`src/rtl/acc_core.sv`:
```
// acc_core: parametrised multi-cycle accumulator core.
//
// Runs a fetch/execute loop against an external synchronous read-only program memory.
// Each instruction takes two cycles. FETCH drives the address. EXEC consumes the returned
// word and commits the result at the end of the cycle.
// Instruction word layout (MSB to LSB): {reg_sel[REG_AW], opcode[4], imm[DATA_W]}.
//
// Build option: define ACC_CORE_BRANCH_EN to implement JMP/JZ/JC. When it is undefined,
// those opcodes behave as NOP.
//
// Ports:
//   clk        rising-edge clock
//   rstn       asynchronous active-low reset
//   start      begin execution at address 0 (honoured only in IDLE/HALT)
//   imem_addr  program memory address (equals pc)
//   imem_data  instruction word, valid the cycle after imem_addr
//   acu_dbg    accumulator value
//   pc_dbg     program counter
//   flag_z     zero flag
//   flag_cy    carry/borrow flag
//   retire     high during each EXEC cycle
//   halted     high in HALT state
module acc_core #(
    parameter int unsigned DATA_W   = 8,
    parameter int unsigned NUM_REGS = 4,
    parameter int unsigned PC_W     = 5,
    localparam int unsigned REG_AW  = $clog2(NUM_REGS),
    localparam int unsigned IW      = REG_AW + 4 + DATA_W
) (
    input  logic              clk,
    input  logic              rstn,
    input  logic              start,
    output logic [PC_W-1:0]   imem_addr,
    input  logic [IW-1:0]     imem_data,
    output logic [DATA_W-1:0] acu_dbg,
    output logic [PC_W-1:0]   pc_dbg,
    output logic              flag_z,
    output logic              flag_cy,
    output logic              retire,
    output logic              halted
);

    typedef enum logic [1:0] {StIdle, StFetch, StExec, StHalt} state_e;

    typedef enum logic [3:0] {
        OpNop = 4'h0, OpLdi = 4'h1, OpLdr = 4'h2, OpStr = 4'h3,
        OpAdd = 4'h4, OpSub = 4'h5, OpAnd = 4'h6, OpOr  = 4'h7,
        OpXor = 4'h8, OpNot = 4'h9, OpShl = 4'hA, OpShr = 4'hB,
        OpJmp = 4'hC, OpJz  = 4'hD, OpJc  = 4'hE, OpHlt = 4'hF
    } op_e;

    state_e              state_q;
    logic [PC_W-1:0]     pc_q, pc_d;
    logic [DATA_W-1:0]   acu_q, acu_d;
    logic                z_q, z_d;
    logic                cy_q, cy_d;
    logic                retire_q, halted_q;
    logic [DATA_W-1:0]   regs_q [NUM_REGS];

    // Instruction fields
    logic [REG_AW-1:0]   reg_sel;
    op_e                 opc;
    logic [DATA_W-1:0]   imm;
    logic [DATA_W-1:0]   reg_val;

    logic                acu_we, reg_we, br_taken, is_hlt;
    logic [DATA_W:0]     sum, diff;

    assign reg_sel = imem_data[IW-1 -: REG_AW];
    assign opc     = op_e'(imem_data[DATA_W+3:DATA_W]);
    assign imm     = imem_data[DATA_W-1:0];
    assign reg_val = regs_q[reg_sel];

    always_comb begin
        acu_d    = acu_q;
        z_d      = z_q;
        cy_d     = cy_q;
        acu_we   = 1'b0;
        reg_we   = 1'b0;
        br_taken = 1'b0;
        is_hlt   = 1'b0;
        sum      = {1'b0, acu_q} + {1'b0, reg_val};
        // The top bit of the widened difference is the borrow, i.e. acu < R
        diff     = {1'b0, acu_q} - {1'b0, reg_val};
        case (opc)
            OpLdi: begin acu_d = imm;              acu_we = 1'b1; end
            OpLdr: begin acu_d = reg_val;          acu_we = 1'b1; end
            OpStr: reg_we = 1'b1;
            OpAdd: begin {cy_d, acu_d} = sum;      acu_we = 1'b1; end
            OpSub: begin {cy_d, acu_d} = diff;     acu_we = 1'b1; end
            OpAnd: begin acu_d = acu_q & reg_val;  cy_d = 1'b0; acu_we = 1'b1; end
            OpOr:  begin acu_d = acu_q | reg_val;  cy_d = 1'b0; acu_we = 1'b1; end
            OpXor: begin acu_d = acu_q ^ reg_val;  cy_d = 1'b0; acu_we = 1'b1; end
            OpNot: begin acu_d = ~acu_q;           cy_d = 1'b0; acu_we = 1'b1; end
            OpShl: begin
                acu_d  = {acu_q[DATA_W-2:0], 1'b0};
                cy_d   = acu_q[DATA_W-1];
                acu_we = 1'b1;
            end
            OpShr: begin
                acu_d  = {1'b0, acu_q[DATA_W-1:1]};
                cy_d   = acu_q[0];
                acu_we = 1'b1;
            end
`ifdef ACC_CORE_BRANCH_EN
            OpJmp: br_taken = 1'b1;
            OpJz:  br_taken = z_q;
            OpJc:  br_taken = cy_q;
`endif
            OpHlt: is_hlt = 1'b1;
            default: ;
        endcase
        if (acu_we) begin
            z_d = (acu_d == '0);
        end
    end

    // Branch target is the low bits of imm, zero-extended when imm is narrower than pc
    assign pc_d = br_taken ? PC_W'(imm) : pc_q + PC_W'(1);

    always_ff @(posedge clk or negedge rstn) begin
        if (!rstn) begin
            state_q  <= StIdle;
            pc_q     <= '0;
            acu_q    <= '0;
            z_q      <= 1'b0;
            cy_q     <= 1'b0;
            retire_q <= 1'b0;
            halted_q <= 1'b0;
            regs_q   <= '{default: '0};
        end else begin
            unique case (state_q)
                StIdle, StHalt: begin
                    if (start) begin
                        state_q  <= StFetch;
                        pc_q     <= '0;
                        halted_q <= 1'b0;
                    end
                end
                StFetch: begin
                    state_q  <= StExec;
                    retire_q <= 1'b1;
                end
                StExec: begin
                    retire_q <= 1'b0;
                    acu_q    <= acu_d;
                    z_q      <= z_d;
                    cy_q     <= cy_d;
                    if (reg_we) begin
                        regs_q[reg_sel] <= acu_q;
                    end
                    // pc is left pointing at the HLT for debug visibility
                    if (is_hlt) begin
                        state_q  <= StHalt;
                        halted_q <= 1'b1;
                    end else begin
                        state_q <= StFetch;
                        pc_q    <= pc_d;
                    end
                end
                default: state_q <= StIdle;
            endcase
        end
    end

    assign imem_addr = pc_q;
    assign pc_dbg    = pc_q;
    assign acu_dbg   = acu_q;
    assign flag_z    = z_q;
    assign flag_cy   = cy_q;
    assign retire    = retire_q;
    assign halted    = halted_q;

endmodule

```
`config.mk`:
```
export PLATFORM = ihp-sg13g2
export DESIGN_NAME = acc_core
export DESIGN_NICKNAME = d
export VERILOG_FILES = /design/src/rtl/acc_core.sv
export SDC_FILE = /design/constraint.sdc
export NUM_CORES = 1
export LEC_CHECK = 0
export ABC_AREA = 0
export BUFFER_PORTS_ARGS = -buffer_cell sg13g2_buf_2
export CORE_MARGIN = 25
export CORE_UTILIZATION = 60
export DETAILED_ROUTE_END_ITERATION = 8
export HOLD_SLACK_MARGIN = 0.1
export PLACE_DENSITY = 0.81
export SETUP_SLACK_MARGIN = 0.02
export SKIP_LAST_GASP = 1
export SLEW_MARGIN = 20
export SYNTH_ARGS = -nofsm -noshare
export SYNTH_HDL_FRONTEND = slang
export SYNTH_SLANG_ARGS = --single-unit
```
`constraint.sdc`:
```
create_clock -name clk -period 3.1 [get_ports clk]
set_input_delay 0.31 -clock clk [delete_from_list [all_inputs] [get_ports clk]]
set_output_delay 0.31 -clock clk [all_outputs]
set_load 0.01 [all_outputs]
```
==> results by group, run 1 <==
Clock network
  – Number of CTS-inserted buffers: 9
  – Clock Sinks: 51
  – Clk Tree Root Cell: buf_4
  – Worst-path clk slew: 50 ps
  – Post-CTS Setup Bufs: 0
  – Cts repair resizes: 0
  – # hold bufs at CTS: 0
  – CTS tree: done
  – CTS H-tree depth: 3
  – Max Buffers Root-to-Sink: 2
  – Clock Latency Late Sink: 240 ps

Critical path
  – Most used cell along the critical path: o21ai_1
  – CP max stage delay: 320 ps
  – Crit path DAT: 2520 ps
  – Crit path max fanout: 8
  – Worst r2r src: regs_q[1]$_DFFE_PN0P_
  – Stages on worst setup path: 12
  – Worst Path Required: 3200 ps
  – Worst Path Buf+Inv: 3
  – Critical path cell sequence: buf_2, buf_1, mux4_1, buf_1, nand3_1, a221oi_1, o21ai_1, o21ai_1, mux2_1, a221oi_1, nand4_1, o21ai_1
  – Worst reg-to-reg setup slack: 890 ps
  – Kind of critical path: input port to register
  – Worst setup EP type: register
  – Family with the most delay on the worst path: compound AO/OA/AOI/OAI gates
  – Reg2reg end: flag_z$_DFFE_PN0P_
  – CP max-delay cell: o21ai_1
  – CP Launch Type: input port
  – Worst Reg2Reg Path Length in Cells: 10

Timing
  – Slew of the pin with the lowest slew margin: 358 ps
  – Max-slew violation count: 0
  – Setup TNS: 0 ps
  – WHS: 286 ps
  – Hold Fails Final Rpt: 0
  – Final cycle utilization of the critical path: 0.779
  – Setup violations, final: 0
  – RSZ-0062 raised after global routing: false
  – Slew HR: 0.857
  – Worst Skew: 6.30 ps
  – Fin crit period: 2410 ps
  – F_max: 414 MHz
  – Max-fanout violation count: 0

Finish
  – Sequential cell area: 2500 µm²
  – Fraction of layout cells with a size suffix above 1: 0.0957
  – Diode count: 0
  – Nets: 578
  – Multi-input logic area: 4010 µm²
  – Syn-to-layout area delta: 1.92%
  – Non-filler instance count after layout: 564
  – Layout fillers: 628

Synthesis
  – Post-Synthesis Cells: 514
  – #FFs+latches synth: 51
  – Synth Cell Area: 7380 µm²
  – Net Count, Synth: 531
  – Unique masters post-synth: 34
  – Synth top area cells: dfrbpq_1 34%, o21ai_1 9.3%, nand2_1 5.6%, a21oi_1 4.4%, mux2_1 4.4%
  – Yosys Warn Count: 1
  – Sequential fraction of the synthesis area: 0.338
  – Synth top area share: 0.338
  – Cell accounting for the most synthesized area: dfrbpq_1
  – Syn avg cell area: 14.4 µm²

Min path
  – Hold Path Sink: state_q[0]$_DFFE_PN0P_
  – Hold crit path type: input port to register
  – Hold_sp: start
  – Hold depth: 2

Place
  – Final GP Congestion: 0.491
  – Port bufs: 38
  – Post-DP HPWL: 12100 µm
  – Dpl cells: 550

Die
  – Core Region: 11700 µm²
  – Die Ht: 161 µm
  – Rows: 28
  – # Taps: 0
  – I/O Pins: 39
  – Die width: 161 µm
  – Die Outline Area: 25900 µm²
  – Starting Density: 0.632

Global route
  – Gr usage total: 0.0795
  – Initial antenna violation count: 0
  – Global-route wire length before repair: 24100 µm
  – Overflow after GRT: 0
  – Largest net degree at the start of global routing: 9
  – Vias in the first global route: 3767

Detailed routing
  – Drt wl/cell: 27.2 µm
  – DR DRC count: 0
  – Via density: 7.08
  – Initial DRC count: 388
  – First drt pass iteration count: 4
  – Via count: 3991
  – Post-DRT Antenna Nets: 0
  – Final wirelength: 15300 µm

Pwr
  – Pwr Total: 2.48 mW
  – Leakage power total: 290 nW
  – Maximum vdd drop: 5990 µV
  – Pwr/cell area: 330 nW/µm²

Run status
  – Status: completed

Job
  – Maxcap violations: 0
## sequential cells by signal, indices dropped and copies added (netlist names)
register,flops
flag_z,1
halted,1
flag_cy,1
acu_dbg,8
imem_addr,5
regs_q,32
state_q,2
retire,1
## area by class of cell
class / instances / share of cell area
Multi-Input combinational cell: 385 / 0.532
Sequential cell: 51 / 0.332
Timing Repair Buffer: 90 / 0.0960
Inverter: 24 / 0.0186
Clock buffer: 9 / 0.0174
Clock inverter: 5 / 0.00362
## where the power goes
group | switching (mW) | internal [mW]
Combinational | 0.596 | 0.386
Sequential | 0.101 | 1.14
Clock | 0.148 | 0.112
## metal layers
layer,track usage,vias up,wire length [µm]
Metal5,0,-,9
Metal4,0.00139,5,981
Metal3,0.129,194,7040
Metal2,0.194,1850,7300
Metal1,-,1942,-
## cells by family after synthesis
group	Yosys count	share of synthesized area
DFF	51	0.338
AOI/OAI and AO/OA	156	0.213
xor gates and xnor gates	11	0.0216
muxes	27	0.0882
and+or+nand+nor	191	0.219
buffers and inverters	78	0.119
## layout by cell type (no fill, tap or decap), types with 4 or more instances in the layout
| master | Yosys | layout |
|---|---|---|
| a21o_1 | 10 | 10 |
| a21oi_1 | 36 | 36 |
| a221oi_1 | 17 | 17 |
| a22oi_1 | 17 | 17 |
| and2_1 | 7 | 7 |
| and3_1 | 4 | 4 |
| buf_1 | 31 | 52 |
| buf_2 | 0 | 38 |
| buf_4 | 8 | 9 |
| dfrbpq_1 | 51 | 51 |
| inv_1 | 21 | 26 |
| mux2_1 | 18 | 18 |
| mux4_1 | 8 | 8 |
| nand2_1 | 57 | 57 |
| nand2b_1 | 17 | 17 |
| nand3_1 | 14 | 14 |
| nor2_1 | 42 | 42 |
| nor2b_1 | 9 | 9 |
| nor3_1 | 18 | 18 |
| o21ai_1 | 76 | 76 |
| or2_1 | 6 | 6 |
| xnor2_1 | 11 | 11 |
## worst max path at each step
stage,startpoint,to,slack (ps)
2_1_floorplan,imem_data[13],flag_z$_DFFE_PN0P_,1160
3_3_place_gp,imem_data[12],flag_z$_DFFE_PN0P_,600
3_5_place_dp,imem_data[12],flag_z$_DFFE_PN0P_,510
4_1_cts,imem_data[12],flag_z$_DFFE_PN0P_,770
5_1_grt,imem_data[12],flag_z$_DFFE_PN0P_,560
6_report,imem_data[12],flag_z$_DFFE_PN0P_,690
## stage by stage
step / worst slack (ps) / utilization / area, µm²
2_1_floorplan: 1160 / - / 7380
3_3_place_gp: 597 / 0.630 / 7370
3_5_place_dp: 507 / 0.630 / 7370
4_1_cts: 766 / 0.644 / 7520
5_1_grt: 560 / 0.644 / 7520
6_report: 686 / 0.644 / 7520
## cell usage after synthesis, drive strengths merged
master	instances
inv	24
o21ai	76
a21o	10
and4	2
nand4	3
nor2	42
a21oi	36
and3	4
nand3b	3
buf	54
nor2b	9
nor3	18
nand2	58
or3	4
and2	7
a221oi	17
or2	7
nand2b	17
xnor2	11
mux4	8
mux2	19
dfrbpq	51
a22oi	17
nor4	3
nand3	14
No activity file was read; power rests on OpenSTA's default activity.
==> run 2, diff against run 1 <==
clock period = 2.5 ns   (was 3.1 ns; I/O delays follow)
==> results by group, run 2 (same netlist as run 1, synthesis figures left out) <==
Finish
  – Largest reg by FF count: regs_q
  – Syn-to-layout area delta: 2.06%
  – Fraction of layout cells with a size suffix above 1: 0.0991
  – Design area: 7540 µm²
  – Most common cell after layout, fill and taps aside: o21ai_1
  – Most frequent cells in the layout: 76 x o21ai_1, 57 x nand2_1, 51 x dfrbpq_1, 51 x buf_1, 42 x nor2_1
  – Non-filler instance count after layout: 565
  – Diode count: 0
  – Final core utilization: 0.645
  – Largest register FFs: 32
  – Nets: 579

Global route
  – Global-route wire length before repair: 24400 µm
  – Largest net degree at the start of global routing: 9
  – Initial antenna violation count: 0
  – Overflow after GRT: 0
  – Gr usage total: 0.0797
  – Vias in the first global route: 3879

Run status
  – Status: completed

Detailed routing
  – Initial DRC count: 414
  – First drt pass iteration count: 5
  – Via count: 3959
  – Post-DRT Antenna Nets: 0
  – Final wirelength: 15300 µm
  – Drt wl/cell: 27.0 µm
  – DR DRC count: 0
  – Via density: 7.01

Clock network
  – Number of CTS-inserted buffers: 9
  – CTS tree: done
  – Clock Latency Late Sink: 230 ps
  – Cts repair resizes: 0
  – Clock Sinks: 51
  – Worst-path clk slew: 50 ps
  – # hold bufs at CTS: 0
  – Max Buffers Root-to-Sink: 2
  – CTS H-tree depth: 3
  – Post-CTS Setup Bufs: 0
  – Clk Tree Root Cell: buf_4

Pwr
  – Leakage power total: 288 nW
  – Maximum vdd drop: 4520 µV
  – Pwr/cell area: 406 nW/µm²

Job
  – Maxcap violations: 0

Die
  – Rows: 28
  – Die Outline Area: 25900 µm²
  – I/O Pins: 39
  – Die Ht: 161 µm
  – Core Region: 11700 µm²
  – Starting Density: 0.632
  – Die width: 161 µm
  – # Taps: 0

Critical path
  – Crit path DAT: 2200 ps
  – Worst r2r src: regs_q[18]$_DFFE_PN0P_
  – Worst reg-to-reg setup slack: 400 ps
  – CP Launch Type: register
  – Worst Path Required: 2600 ps
  – Worst setup EP type: register
  – Worst Reg2Reg Path Length in Cells: 10
  – Kind of critical path: register to register
  – Crit path max fanout: 6
  – Reg2reg end: flag_z$_DFFE_PN0P_

Timing
  – Fin crit period: 2100 ps
  – Setup violations, final: 0
  – Worst Skew: 9.32 ps
  – Setup TNS: 0 ps
  – Final cycle utilization of the critical path: 0.841
  – Slew of the pin with the lowest slew margin: 376 ps
  – F_max: 475 MHz
  – RSZ-0062 raised after global routing: false
  – Slew HR: 0.850
  – Max-fanout violation count: 0
  – Max-slew violation count: 0
  – Hold Fails Final Rpt: 0

Place
  – Placed inst area: 7380 µm²
  – Post-DP HPWL: 12100 µm
  – Dpl cells: 551
  – Port bufs: 38
  – Final GP Congestion: 0.498

Min path
  – Hold crit path type: input port to async pin
==> run 2: changes by cell type in the layout (fill, tap and decap cells not counted) <==
cell	before	now
buf_1	52	51
buf_2	38	40
==> run 2: layout make-up <==
type	instances	area [µm²]
flip-flops and latches	51	2500
multi-input cells	385	4010
inverters	24	140
repair buffers	91	733
clock inverters	5	27.2
clock buffers	9	131
fillers	638	4150
==> run 2: report_power, final <==
| group | switching [mW] | total, mW | internal, mW |
|---|---|---|---|
| clock | 0.184 | 0.323 | 0.139 |
| combinational | 0.727 | 1.21 | 0.478 |
| sequential | 0.118 | 1.53 | 1.41 |
| total | 1.03 | 3.06 | 2.03 |
==> run 2: critical path: stages (launching register included) <==
cell      delay [ps]
dfrbpq_1         200
mux4_1           240
buf_1            170
nor2_1            80
a221oi_1         180
o21ai_1          120
o21ai_1          310
mux2_1           240
a221oi_1         200
nand4_1          140
o21ai_1          100
==> run 2: layer usage <==
metal | wire (µm) | GRT usage | share of wire | vias to the layer above
Metal1 | - | - | - | 1945
Metal2 | 7360 | 0.198 | 0.48 | 1816
Metal3 | 6860 | 0.126 | 0.45 | 198
Metal4 | 1040 | 0.00399 | 0.068 | 0
Metal5 | 0 | 0 | 0 | -
==> run 2: worst max path at each step <==
stage	from	to	slack [ps]	cells past startpoint
6_report	regs_q[18]$_DFFE_PN0P_	flag_z$_DFFE_PN0P_	400	10
3_5_place_dp	imem_data[13]	acu_dbg[7]$_DFFE_PN0P_	240	12
5_1_grt	regs_q[18]$_DFFE_PN0P_	flag_z$_DFFE_PN0P_	210	10
2_1_floorplan	imem_data[13]	flag_z$_DFFE_PN0P_	620	12
4_1_cts	regs_q[18]$_DFFE_PN0P_	flag_z$_DFFE_PN0P_	420	10
3_3_place_gp	imem_data[13]	flag_z$_DFFE_PN0P_	340	11
==> run 2: metrics by stage <==
stage	hold slack, ps	setup slack (ps)	total power [mW]
2_1_floorplan	262	620	2.51
3_3_place_gp	272	337	2.69
3_5_place_dp	276	242	2.73
4_1_cts	219	418	3.06
5_1_grt	207	208	3.25
6_report	229	397	3.06
==> run 3, diff against run 2 <==
ABC_AREA = 1   (was 0)
PLACE_DENSITY = 0.82   (was 0.81)
clock period = 2 ns   (was 2.5 ns; I/O delays follow)
==> results by group, run 3 <==
Run status
  – Status: completed

Clock network
  – Cts repair resizes: 0
  – Worst-path clk slew: 50 ps
  – Clk Tree Root Cell: buf_4
  – Post-CTS Setup Bufs: 0
  – Clock Sinks: 51
  – Max Buffers Root-to-Sink: 2
  – # hold bufs at CTS: 0
  – CTS tree: done
  – Clock Latency Late Sink: 240 ps
  – CTS H-tree depth: 3
  – Number of CTS-inserted buffers: 9

Detailed routing
  – First drt pass iteration count: 4
  – Via count: 3658
  – Via density: 6.31
  – Drt wl/cell: 23.2 µm
  – Post-DRT Antenna Nets: 0
  – DR DRC count: 0
  – Final wirelength: 13400 µm
  – Initial DRC count: 354

Global route
  – Gr usage total: 0.0777
  – Vias in the first global route: 3428
  – Initial antenna violation count: 0
  – Overflow after GRT: 0
  – Global-route wire length before repair: 21400 µm
  – Largest net degree at the start of global routing: 9

Timing
  – Setup TNS: 0 ps
  – Slew of the pin with the lowest slew margin: 319 ps
  – Worst Skew: 9.96 ps
  – Max-slew violation count: 0
  – RSZ-0062 raised after global routing: false
  – Fin crit period: 1840 ps
  – Max-fanout violation count: 0
  – Setup violations, final: 0
  – Slew HR: 0.873
  – Hold Fails Final Rpt: 0
  – Final cycle utilization of the critical path: 0.920
  – F_max: 544 MHz

Die
  – Die width: 154 µm
  – Starting Density: 0.614
  – Core Region: 10500 µm²
  – Die Ht: 154 µm
  – I/O Pins: 39
  – Die Outline Area: 23700 µm²
  – Rows: 27
  – # Taps: 0

Critical path
  – Kind of critical path: input port to register
  – Worst Reg2Reg Path Length in Cells: 13
  – Worst setup EP type: register
  – Worst r2r src: acu_dbg[0]$_DFFE_PN0P_
  – Crit path DAT: 1960 ps
  – Worst reg-to-reg setup slack: 260 ps
  – Crit path max fanout: 6
  – Reg2reg end: flag_z$_DFFE_PN0P_
  – CP Launch Type: input port
  – Worst Path Required: 2120 ps

Min path
  – Hold_sp: start
  – Hold Path Sink: state_q[0]$_DFFE_PN0P_
  – Hold crit path type: input port to register
  – Hold depth: 3

Synthesis
  – #FFs+latches synth: 51
  – Ys flop type: dfrbpq_1
  – Most numerous cell in the Yosys netlist: nand2_1
  – Sequential fraction of the synthesis area: 0.386
  – Synth Cell Area: 6460 µm²
  – Synth top area cells: dfrbpq_1 39%, nand2_1 13%, o21ai_1 7.4%, nand2_2 6.2%, nand3_1 5.5%
  – Top cells by count, synth: 117 x nand2_1, 55 x inv_1, 53 x o21ai_1
  – Syn avg cell area: 12.5 µm²
  – Post-Synthesis Cells: 518
  – Synth top area share: 0.386
  – Yosys Warn Count: 1
  – Net Count, Synth: 535
  – Unique masters post-synth: 27
  – Cell accounting for the most synthesized area: dfrbpq_1

Pwr
  – Leakage power total: 247 nW
  – Pwr Total: 3.79 mW
  – Pwr/cell area: 546 nW/µm²
  – Maximum vdd drop: 9040 µV

Finish
  – Nets: 594
  – Largest register FFs: 32
  – Non-filler instance count after layout: 580
  – Most common cell after layout, fill and taps aside: nand2_1
  – Fraction of layout cells with a size suffix above 1: 0.190
  – Syn-to-layout area delta: 7.58%
  – Diode count: 0
  – Layout fillers: 586
  – Largest reg by FF count: regs_q
  – Multi-input logic area: 3350 µm²
  – Most frequent cells in the layout: 117 x nand2_1, 60 x inv_1, 53 x o21ai_1
  – Sequential cell area: 2500 µm²

Place
  – Dpl cells: 566
  – Post-DP HPWL: 10800 µm
  – Port bufs: 38
  – Final GP Congestion: 0.517

Job
  – Maxcap violations: 0
run 3: cell count changes after synthesis, sizes merged, moves of 19 or more:
cell   previous run  this run
mux2             19         0
inv              24        64
nor2             42        61
buf              54        22
nand2            58       154
nand3            14        39
o21ai            76        53
run 3: cell type report:
class	instances	share of cell area
inverter	64	0.0530
clock buffer	9	0.0188
sequential	51	0.359
clock inverter	5	0.00391
multi-input combinational	381	0.482
timing repair buffer	70	0.0830
run 3: how the worst max path moves through the flow:
stage / start / cells past startpoint / endpoint
after CTS: imem_data[10] / 19 / flag_z$_DFFE_PN0P_
after floorplan: imem_data[12] / 23 / flag_z$_DFFE_PN0P_
after global routing: imem_data[10] / 19 / flag_z$_DFFE_PN0P_
final: imem_data[10] / 19 / flag_z$_DFFE_PN0P_
after detailed placement: imem_data[10] / 19 / flag_z$_DFFE_PN0P_
after global placement: imem_data[10] / 19 / flag_z$_DFFE_PN0P_
run 3: kinds of logic after synthesis:
| kind of cell | synth area share |
|---|---|
| AND/OR/NAND/NOR | 0.369 |
| AO/OA/AOI/OAI | 0.147 |
| buffers and inverters | 0.0949 |
| XOR/XNOR | 0.00225 |
| flip-flops | 0.386 |
run 3: per-stage QoR:
step / utilization / area (µm²) / setup slack [ps] / hold WS, ps
after floorplan: - / 6460 / 405 / 268
after global placement: 0.645 / 6800 / 29.3 / 278
after detailed placement: 0.645 / 6800 / -7.53 / 283
after CTS: 0.660 / 6950 / 243 / 178
after global routing: 0.660 / 6950 / 73.2 / 173
final: 0.660 / 6950 / 160 / 187
run 3: power breakdown:
| part | switching (mW) | total, mW | internal, mW |
|---|---|---|---|
| Sequential | 0.162 | 1.99 | 1.83 |
| Combinational | 0.916 | 1.40 | 0.487 |
| Clock | 0.229 | 0.403 | 0.174 |
run 3: per-layer routing:
| metal | track usage | wire length [µm] | vias up |
|---|---|---|---|
| Metal5 | 0 | 38 | - |
| Metal4 | 0.00154 | 733 | 9 |
| Metal3 | 0.120 | 6070 | 139 |
| Metal2 | 0.199 | 6600 | 1676 |
| Metal1 | - | - | 1834 |
run 3: worst max-delay path, cell delays in order:
cell and delay [ps]:
buf_2 80, nor2_2 140, nand2_2 130, inv_2 110, nor2_1 60, nand2_2 70, inv_2 90, a22oi_1 110
nand3_1 130, nor2_2 80, nand2_1 60, nor2_1 80, nand2_1 70, nor3_1 130, nand2_1 90, nor3_2 80
nor2b_2 120, nand3_1 80, nand2_1 40
